--- src/rtl/mux_arb_pkg.sv ---
// Shared types and sizing helpers for the round-robin mux arbiter.
package mux_arb_pkg;

   localparam int BEAT_W = 8;

   typedef enum logic {
      IDLE = 1'b0,
      BUSY = 1'b1
   } arbState_e;

   // Select width for n requesters; never narrower than one bit.
   function automatic int selW(input int n);
      return (n <= 2) ? 1 : $clog2(n);
   endfunction

endpackage

--- src/rtl/mux_rr_pick.sv ---
// Rotate-priority picker: first asserted request at or after the pointer, wrapping modulo NUM_REQ.
module mux_rr_pick
   import mux_arb_pkg::*;
#(
   parameter int NUM_REQ = 4,
   localparam int SEL_W = selW(NUM_REQ)
) (
   input  logic [NUM_REQ-1:0] req,
   input  logic [SEL_W-1:0]   ptr,
   output logic               any,
   output logic [SEL_W-1:0]   index
);

   logic [SEL_W-1:0] cand;

   // Scan from the farthest offset down so the nearest match overwrites earlier ones.
   // NUM_REQ is a power of two, so the SEL_W-bit add wraps naturally.
   always_comb begin
      any   = 1'b0;
      index = '0;
      cand  = '0;
      for (int k = NUM_REQ - 1; k >= 0; k--) begin
         cand = ptr + SEL_W'(k);
         if (req[cand]) begin
            any   = 1'b1;
            index = cand;
         end
      end
   end

endmodule

--- src/rtl/mux_rr_arbiter.sv ---
// Round-robin burst arbiter driving a shared N-to-1 lane mux with a valid/ready output port.
//
// state | meaning
// IDLE  | no grant; pick next requester from the rr pointer
// BUSY  | one requester granted; beats flow while inReq[outSel] stays high
module mux_rr_arbiter
   import mux_arb_pkg::*;
#(
   parameter int NUM_REQ   = 4,
   parameter int DATA_W    = 4,
   parameter int MAX_BURST = 8,
   localparam int SEL_W = selW(NUM_REQ)
) (
   input  logic                      inClk,
   input  logic                      inRstN,
   input  logic [NUM_REQ-1:0]        inReq,
   input  logic [NUM_REQ-1:0]        inLast,
   input  logic [NUM_REQ*DATA_W-1:0] inData,
   input  logic                      inReady,
   output logic [NUM_REQ-1:0]        outGrant,
   output logic [SEL_W-1:0]          outSel,
   output logic [DATA_W-1:0]         outData,
   output logic                      outValid
);

   arbState_e          stateQ, stateD;
   logic [NUM_REQ-1:0] grantQ, grantD;
   logic [SEL_W-1:0]   selQ, selD;
   logic [SEL_W-1:0]   ptrQ, ptrD;
   logic [BEAT_W-1:0]  beatQ, beatD;

   logic               pickAny;
   logic [SEL_W-1:0]   pickIdx;
   logic               accept;
   logic               lastBeat;

   mux_rr_pick #(
      .NUM_REQ (NUM_REQ)
   ) uPick (
      .req   (inReq),
      .ptr   (ptrQ),
      .any   (pickAny),
      .index (pickIdx)
   );

   assign outValid = (stateQ == BUSY) && inReq[selQ];
   assign accept   = outValid && inReady;
   assign lastBeat = inLast[selQ] || (beatQ == BEAT_W'(MAX_BURST - 1));

   always_ff @(posedge inClk) begin
      if (!inRstN) begin
         stateQ <= IDLE;
         grantQ <= '0;
         selQ   <= '0;
         ptrQ   <= '0;
         beatQ  <= '0;
      end else begin
         stateQ <= stateD;
         grantQ <= grantD;
         selQ   <= selD;
         ptrQ   <= ptrD;
         beatQ  <= beatD;
      end
   end

   always_comb begin
      stateD = stateQ;
      grantD = grantQ;
      selD   = selQ;
      ptrD   = ptrQ;
      beatD  = beatQ;
      unique case (stateQ)
         IDLE: begin
            if (pickAny) begin
               stateD = BUSY;
               grantD = NUM_REQ'(1) << pickIdx;
               selD   = pickIdx;
               beatD  = '0;
            end
         end
         BUSY: begin
            // A dropped request abandons the burst; otherwise only accepted beats advance it.
            if (!inReq[selQ] || (accept && lastBeat)) begin
               stateD = IDLE;
               grantD = '0;
               ptrD   = selQ + SEL_W'(1);
               beatD  = '0;
            end else if (accept) begin
               beatD = beatQ + BEAT_W'(1);
            end
         end
         default: begin
            stateD = IDLE;
            grantD = '0;
         end
      endcase
   end

   assign outGrant = grantQ;
   assign outSel   = selQ;
   assign outData  = inData[int'(selQ) * DATA_W +: DATA_W];

endmodule

--- config.mk ---
export PLATFORM = asap7
export DESIGN_NAME = mux_rr_arbiter
export DESIGN_NICKNAME = d
export VERILOG_FILES = /design/src/rtl/mux_arb_pkg.sv /design/src/rtl/mux_rr_pick.sv /design/src/rtl/mux_rr_arbiter.sv
export SDC_FILE = /design/constraint.sdc
export NUM_CORES = 1
export LEC_CHECK = 0
export BUFFER_PORTS_ARGS = -buffer_cell BUFx2_ASAP7_75t_R
export CORE_MARGIN = 1
export CORE_UTILIZATION = 26
export CORNER = TC
export CTS_BUF_LIST = BUFx16f_ASAP7_75t_R
export DETAILED_ROUTE_END_ITERATION = 8
export SETUP_SLACK_MARGIN = 5.0
export SLEW_MARGIN = 10
export SYNTH_ARGS = -nofsm -noshare
export SYNTH_HDL_FRONTEND = slang
export SYNTH_SLANG_ARGS = --single-unit
--- constraint.sdc ---
# times in ps, capacitances in fF
create_clock -name inClk -period 380 [get_ports inClk]
set_input_delay 19 -clock inClk [delete_from_list [all_inputs] [get_ports inClk]]
set_output_delay 19 -clock inClk [all_outputs]
set_load 1 [all_outputs]
* Word-level counts from Yosys, hierarchy flattened
Cells that the tools add are included.
Cells by class: $add $sub $neg 5, $lt $le $gt $ge 5, equality and inequality tests 4, shifts and indexed selects 2, mux-type cells 30, bitwise operators 1, reduce and logical (&&, ||, !) cells 10
Operator list (number):
- 8-bit 2-to-1 mux | 3
- 8-bit one-hot mux with 2 select lines | 1
- 16-bit by 5-bit variable part select with 4-bit output | 1
- 2-bit by 3-bit < comparator with 1-bit output (second input constant) | 5
- 1-bit binary-select mux with 2-bit select | 6
- 1-bit 2-to-1 mux | 12
- 8-bit by 1-bit adder with 8-bit output (second input constant) | 1
- 8-bit by 3-bit equality test with 1-bit output (second input constant) | 1
- 2-bit 2-to-1 mux | 4
- 4-bit 2-to-1 mux | 2
- 4-bit one-hot mux with 2 select lines | 1
- 2-bit AND reduction | 4
- 2-bit by 1-bit adder with 2-bit output (second input constant) | 2
- 2-bit adder (second input constant) | 2
- 1-bit by 2-bit left shift with 4-bit output (first input constant) | 1
- 1-bit logical AND | 3
- 3-bit by 1-bit inequality test with 1-bit output (second input constant) | 1
- 1-bit logical OR | 2
- 2-bit by 1-bit inequality test with 1-bit output (second input constant) | 1
- 2-bit inequality test (second input constant) | 1
- 1-bit one-hot mux with 2 select lines | 1
- 1-bit zero test | 1
- 1-bit NOT | 1
Storage, ports and cells: flip-flop bits (word level) 17, input port bits 27, output and inout bits 11, word-level logic and storage cells 62

* Longest topological paths before layout
Gate-level depths: netlist (run 1).
word-level depth 10, mapped depth 8, gate-level depth less buffers 6

* Cells and area by module
Synthesis (run 1) repeated with hierarchy kept, for this count alone.
Unflattened totals: cell total of the unflattened synthesis 168, area, all modules 19.508 um^2
Modules (own cells, without submodules):
- mux_rr_arbiter | times used 1, cells each 154, area each 18.225 um^2, sequential area each 4.957 um^2
- mux_rr_pick | times used 1, cells each 14, area each 1.283 um^2, sequential area each 0.000 um^2

* Worst setup path before layout (run 1)
No wires, ideal clock.
kind reg2reg, start point register selQ[1] (netlist: outSel[1]), end point register beatQ[4], library setup time 20.8 ps, arrival time 263.3 ps, required time 359.2 ps, path slack 95.9 ps, cell stages (with the launch flop) 8, path buffers 1, clock period less this slack 284.1 ps, cells stage by stage DFFHQNx1 BUFx12f INVx8 OA211x2 OR3x2 OR3x1 OR4x1 AOI21x1
On the way: longest elaborated chain between the ends 8, elaborated cells on any way between the ends 14, classes of those cells 1 x eq/ne; 6 x mux; 7 x reduce/logical
Ends and longest elaborated chain:
- start: declaration | line mux_rr_arbiter.sv:28 | logic [SEL_W-1:0] selQ, selD;
- start signal: assignment | line mux_rr_arbiter.sv:60 | selQ <= selD;
- 1-bit binary-select mux with 2-bit select | line mux_rr_arbiter.sv:46, mux_rr_arbiter.sv:83
- 1-bit 2-to-1 mux (not written as such) | line mux_rr_arbiter.sv:46, mux_rr_arbiter.sv:83
- 1-bit logical AND | line mux_rr_arbiter.sv:46 | assign outValid = (stateQ == BUSY) && inReq[selQ];
- 1-bit logical AND | line mux_rr_arbiter.sv:47 | assign accept = outValid && inReady;
- 1-bit logical AND | line mux_rr_arbiter.sv:83 | if (!inReq[selQ] || (accept && lastBeat)) begin
- 1-bit logical OR | line mux_rr_arbiter.sv:83
- 8-bit 2-to-1 mux or 3-bit by 1-bit inequality test with 1-bit output (tied branches)
- 8-bit one-hot mux with 2 select lines or 2-bit AND reduction (tied branches)
- end signal: assignment | line mux_rr_arbiter.sv:62 | beatQ <= beatD;
- end: declaration | line mux_rr_arbiter.sv:30 | logic [BEAT_W-1:0] beatQ, beatD;
Parallel ways exist; a longest one is shown, timed or not. The select of a mux whose other input is x is not followed. A chain may end at the register's enable or synchronous reset.

* Worst setup path after layout (run 1)
Same ends and word-level chain as after synthesis.

==> results of run 1 <==
critical path, cell delays in order (launching register included):
cell and delay, ps:
DFFHQNx1 84, OA211x2 67, OR3x2 49, OR3x1 40, OR4x1 40, AOI21x1 13
through the flow:
stage / util / instances
floorplan: - / 161
global placement: 0.320 / 254
detailed placement: 0.320 / 254
CTS: 0.334 / 258
global route: 0.334 / 258
finish: 0.334 / 258
power by group:
group	leakage [uW]	switching, uW	internal, uW	total, uW
logic	0.0152	28.8	33.8	62.6
clock network	0.00159	21.9	55.3	77.1
registers	0.00377	5.45	59.6	65.0
total	0.0206	56.1	149	205
synth_stat cells, types with 2 or more instances:
cell type | number | area (um^2)
AOI21x1 | 6 | 0.700
OR2x4 | 4 | 0.467
OR2x2 | 2 | 0.175
AND2x2 | 17 | 1.49
DFFHQNx1 | 17 | 4.96
NOR2x1 | 9 | 0.787
AND4x1 | 6 | 0.612
AO221x1 | 2 | 0.292
OR3x1 | 4 | 0.350
NAND2x1 | 8 | 0.700
OA21x2 | 13 | 1.33
AOI22x1 | 3 | 0.437
OR4x1 | 7 | 0.714
OA211x2 | 6 | 0.700
AO21x1 | 13 | 1.14
OAI21x1 | 2 | 0.233
BUFx6f | 3 | 0.437
INVx1 | 15 | 0.656
AND3x1 | 5 | 0.437
BUFx2 | 3 | 0.219
AO32x1 | 3 | 0.350
kinds of logic after synthesis:
logic type	Yosys count
compound gates	52
xor+xnor	1
buf+inv	24
flops	17
simple gates	67
metal layers:
layer,share of wire,GRT usage,routed length [um],vias to the layer above
M7,0,0,0,-
M6,0,0,0,0
M5,0.063,0.0193,24,0
M4,0.079,0.0142,30,32
M3,0.45,0.0835,173,81
M2,0.40,0.0979,152,806
M1,-,-,-,643
layout make-up:
cell class	count	area, um^2
clock buffers	3	0.962
well taps	62	1.81
repair buffers	39	2.87
multi-input cells	120	12.4
clock inverters	1	0.0583
flip-flops and latches	17	4.96
inverters	16	0.802
fillers	352	47.6
final timing paths:
kind	end	cells past startpoint	from	slack (ps)
worst max-delay path	beatQ[4]$_SDFFE_PN0P_	5	outSel[1]$_SDFFE_PN0P_	71
worst min-delay path	stateQ$_SDFF_PN0_	2	inRstN	27
worst max register to register	beatQ[4]$_SDFFE_PN0P_	5	outSel[1]$_SDFFE_PN0P_	71
worst min register to register	outGrant[1]$_SDFFE_PN0P_	2	outGrant[1]$_SDFFE_PN0P_	68
flip-flops by register name, indices dropped and copies added (netlist names):
| register | flops |
|---|---|
| stateQ | 1 |
| outSel | 2 |
| ptrQ | 2 |
| beatQ | 8 |
| outGrant | 4 |
==> flow_metrics.env, run 1 <==
export IMPL_finClkSkew_ps=1.42
export IMPL_fmax_mhz=3240
export IMPL_slew_headroom=0.713
export IMPL_grt_pass1_vias=1538
export IMPL_dominantRegCellSynth="DFFHQNx1"
export IMPL_synth_fp_nets=188
export IMPL_dr_pass1_iters=2
export IMPL_drv_slew=0
export IMPL_dr_total_vias=1562
export IMPL_die_h_um=10.6
export IMPL_start_kind="register"
export IMPL_netlist_instances=161
export IMPL_insertion_delay_ps=36
export IMPL_synth_cell_types=34
export IMPL_port_buffers=37
export IMPL_endpoint_kind="register"
export IMPL_worstHoldPathType="primary input to register"
export IMPL_cts_inserted_buffers=3
export IMPL_tns_ps=0
export IMPL_area_growth_pct=24.5
export IMPL_synth_seq_cells=17
export IMPL_hpwl_um=301
export IMPL_die_area_um2=112
export IMPL_ios=38
export IMPL_postCtsHoldBufs=0
export IMPL_ir_drop_uv=3300
export IMPL_hold_worst_slack_ps=27.1
export IMPL_via_per_inst=6.05
export IMPL_routedWlPerCell_um=1.48
export IMPL_nets=224
export IMPL_cap_violations=0
export IMPL_place_congestion=0.495
export IMPL_stdcell_area_um2=23.9
export IMPL_cts_tree="built"
export IMPL_clk_pin_slew_ps=9
export IMPL_power_density_nw_per_um2=8580
export IMPL_grt_setup_unrepaired="false"
export IMPL_drtIter0Drc=26
export IMPL_power_uw=205
export IMPL_worstPathArrival_ps=331
export IMPL_htree_levels=1
export IMPL_synth_area_um2=19.2
export IMPL_synth_compound_area_frac=0.306
export IMPL_core_rowCount=31
export IMPL_drc_errors=0
export IMPL_final_antenna_net_count=0
export IMPL_timing_hold_violations_final=0
export IMPL_grt_pass1_wl_um=644
export IMPL_worst_ep_required_time_ps=402
export IMPL_final_cell_mix="37 x BUFx2, 17 x AND2x2, 17 x DFFHQNx1, 15 x INVx1"
export IMPL_yosysWarningCount=1
export IMPL_ys_seq_area_frac=0.259
export IMPL_setup_viol=0
export IMPL_track_usage=0.0441
export IMPL_cts_buffer_depth=2
export IMPL_core_um2=71.4
export IMPL_outcome="complete, no violations"
export IMPL_cp_max_fo=8
export IMPL_final_common_cell="BUFx2"
export IMPL_grt_ovfl_total=0
export IMPL_finalCriticalPeriod_ps=309
export IMPL_yosys_area_share_adder=0
export IMPL_die_w_um=10.6
export IMPL_synth_area_per_cell_um2=0.119
export IMPL_fin_ws_ps=70.9
export IMPL_synth_simple_gate_area_frac=0.333
export IMPL_leakagePower_uw=0.0206
export IMPL_tightest_slew_ps=91.7
export IMPL_postCtsSetupBuffers=0
export IMPL_post_route_period_util=0.813
export IMPL_postRouteWirelength_um=381
export IMPL_cts_repair_resized=0
export IMPL_pre_cts_ws_ps=65.7
export IMPL_antenna_cells=0
export IMPL_cts_root_buf="BUFx16f"
export IMPL_initial_utilization=0.268
export IMPL_grt_max_degree=19
export IMPL_synth_comb_area_leader="simple AND/OR/NAND/NOR gates"
export IMPL_clock_sinks=17
export IMPL_synth_xor_area_frac=0.00837
export IMPL_critical_path_class="register to register"
export IMPL_postPlaceCellArea_um2=22.8
export IMPL_drive_gt1_frac=0.474
export IMPL_ys_async_sr_fraction=0
(Power assumes the default switching activity.)
==> run 2: changes to the inputs <==
==> constraint.sdc (replaced) <==
# times in ps, capacitances in fF
create_clock -name inClk -period 284 [get_ports inClk]
set_input_delay 14.2 -clock inClk [delete_from_list [all_inputs] [get_ports inClk]]
set_output_delay 14.2 -clock inClk [all_outputs]
set_load 1 [all_outputs]
==> run 2 against run 1 <==
- total power increased by 41%
- die area did not move
- wire length is 9.7% higher
- sequential power is 28% higher
- utilization up 2.9 points
- combinational power grew 65%
- non-clock buffer count increased by 21
- clock power grew 35%
- sequential share of layout area fell by 1.7 points
- critical endpoint is now beatQ[5]$_SDFFE_PN0P_
- largest power group unchanged
- highest routed layer unchanged
==> flow_metrics.env, run 2 (synthesis gave the netlist of run 1 again) <==
export IMPL_grt_max_degree=19
export IMPL_port_buffers=37
export IMPL_setup_viol=0
export IMPL_critical_path_class="register to register"
export IMPL_track_usage=0.0455
export IMPL_top_register="beatQ"
export IMPL_initial_utilization=0.268
export IMPL_place_congestion=0.501
export IMPL_hold_worst_slack_ps=23.4
export IMPL_core_um2=71.4
export IMPL_start_kind="register"
export IMPL_power_density_nw_per_um2=11200
export IMPL_finClkSkew_ps=1.50
export IMPL_drive_gt1_frac=0.530
export IMPL_postRouteWirelength_um=418
export IMPL_cp_max_fo=6
export IMPL_cpMostUsedCell="BUFx6f"
export IMPL_timing_hold_violations_final=0
export IMPL_die_w_um=10.6
export IMPL_crit_slowest_cell="DFFHQNx1"
export IMPL_final_antenna_net_count=0
export IMPL_hpwl_um=334
export IMPL_grt_pass1_wl_um=669
export IMPL_endpoint_kind="register"
export IMPL_worst_hold_path_endpoint="stateQ$_SDFF_PN0_"
export IMPL_fin_ws_ps=8.58
export IMPL_leakagePower_uw=0.0246
export IMPL_worstPathArrival_ps=299
export IMPL_postCtsSetupBuffers=0
export IMPL_dr_pass1_iters=2
export IMPL_grt_setup_unrepaired="true"
export IMPL_routedWlPerCell_um=1.50
export IMPL_grt_pass1_vias=1630
export IMPL_fin_util=0.363
export IMPL_worst_ep_required_time_ps=308
export IMPL_slew_headroom=0.804
export IMPL_cts_buffer_depth=2
export IMPL_wl_m4_um=33
export IMPL_cp_cell_sequence="BUFx6f > NAND2x1 > OA211x2 > OR3x2 > BUFx6f > OR4x1 > AOI21x1 > OA21x2"
export IMPL_dr_total_vias=1662
export IMPL_m2_length_um=168
export IMPL_final_cell_mix="37 x BUFx2, 19 x BUFx3, 17 x AND2x2, 17 x DFFHQNx1, 16 x INVx1"
export IMPL_post_route_period_util=0.970
export IMPL_rr_worst_depth=8
export IMPL_core_rowCount=31
export IMPL_drc_errors=0
export IMPL_clk_pin_slew_ps=9
export IMPL_hold_depth=2
export IMPL_htree_levels=1
export IMPL_cap_violations=0
export IMPL_via_per_inst=5.96
export IMPL_outcome="complete, no violations"
export IMPL_path_buf_inv=2
export IMPL_rr_endpoint="beatQ[5]$_SDFFE_PN0P_"
export IMPL_pre_cts_ws_ps=-0.590
export IMPL_maxUsedRoutingLayer="M5"
export IMPL_ir_drop_uv=2290
export IMPL_fmax_mhz=3630
export IMPL_final_common_cell="BUFx2"
export IMPL_clock_sinks=17
export IMPL_crit_family="simple AND/OR/NAND/NOR gates"
export IMPL_tightest_slew_ps=62.7
export IMPL_largest_register_ffs=8
export IMPL_insertion_delay_ps=36
export IMPL_drv_slew=0
export IMPL_multi_input_area_um2=12.4
export IMPL_instances_no_fill=279
export IMPL_cts_tree="built"
export IMPL_rr_startpoint="outSel[0]$_SDFFE_PN0P_"
export IMPL_antenna_cells=0
export IMPL_grt_ovfl_total=0
export IMPL_dp_cells=275
export IMPL_wl_m3_um=182
export IMPL_regArea_um2=4.96
export IMPL_area_growth_pct=35.4
export IMPL_nets=245
export IMPL_die_area_um2=112
export IMPL_cts_root_buf="BUFx16f"
export IMPL_r2r_setup_slack_ps=9
export IMPL_die_h_um=10.6
export IMPL_hold_start="inRstN"
export IMPL_ios=38
export IMPL_cts_inserted_buffers=3
export IMPL_drtIter0Drc=7
export IMPL_tns_ps=0
export IMPL_max_stage_delay_ps=56
export IMPL_worstHoldPathType="primary input to register"
export IMPL_fillers=367
export IMPL_finalCriticalPeriod_ps=275
[run 2: metal layers]
metal | up-vias | track usage
M7 | - | 0
M5 | 0 | 0.0291
M6 | 0 | 0
M3 | 87 | 0.0852
M4 | 30 | 0.00726
M2 | 860 | 0.101
M1 | 685 | -
[run 2: how the worst max path moves through the flow]
stage | from | endpoint | cells past startpoint
floorplan | outSel[1]$_SDFFE_PN0P_ | beatQ[4]$_SDFFE_PN0P_ | 7
global placement | outSel[0]$_SDFFE_PN0P_ | beatQ[1]$_SDFFE_PN0P_ | 8
detailed placement | outSel[0]$_SDFFE_PN0P_ | beatQ[1]$_SDFFE_PN0P_ | 8
CTS | outSel[0]$_SDFFE_PN0P_ | beatQ[1]$_SDFFE_PN0P_ | 8
global route | outSel[0]$_SDFFE_PN0P_ | beatQ[4]$_SDFFE_PN0P_ | 7
finish | outSel[0]$_SDFFE_PN0P_ | beatQ[5]$_SDFFE_PN0P_ | 8
[run 2: through the flow]
stage / instance area (um^2) / power (uW)
final: 25.9 / 289
after global routing: 25.9 / 298
after CTS: 25.9 / 291
after detailed placement: 24.9 / 187
after global placement: 24.9 / 187
after floorplan: 19.1 / 158
[run 2: worst reg2reg max path, stage delays in order (launching register included)]
cell and delay [ps]:
DFFHQNx1 56, BUFx6f 24, NAND2x1 9, OA211x2 41
OR3x2 41, BUFx6f 22, OR4x1 35, AOI21x1 13
OA21x2 23
[run 2: area by class of cell]
cell class	instances	share of cell area
multi-input combinational	120	0.479
inverter	16	0.0309
clock inverter	1	0.00169
timing repair buffer	60	0.191
clock buffer	3	0.0371
sequential	17	0.191
tap	62	0.0697
[run 2: what timing repair did]
| action | in CTS | in global routing |
|---|---|---|
| pin swaps | 1 | 10 |
| hold buffers | 0 | 0 |
| endpoints found under the setup margin | 3 | 5 |
| gates resized for setup | 2 | 0 |
[run 2: where the power goes]
group | internal [uW] | switching, uW
clock network | 73.7 | 29.9
logic | 57.2 | 45.6
registers | 79.6 | 3.37
total | 211 | 78.9
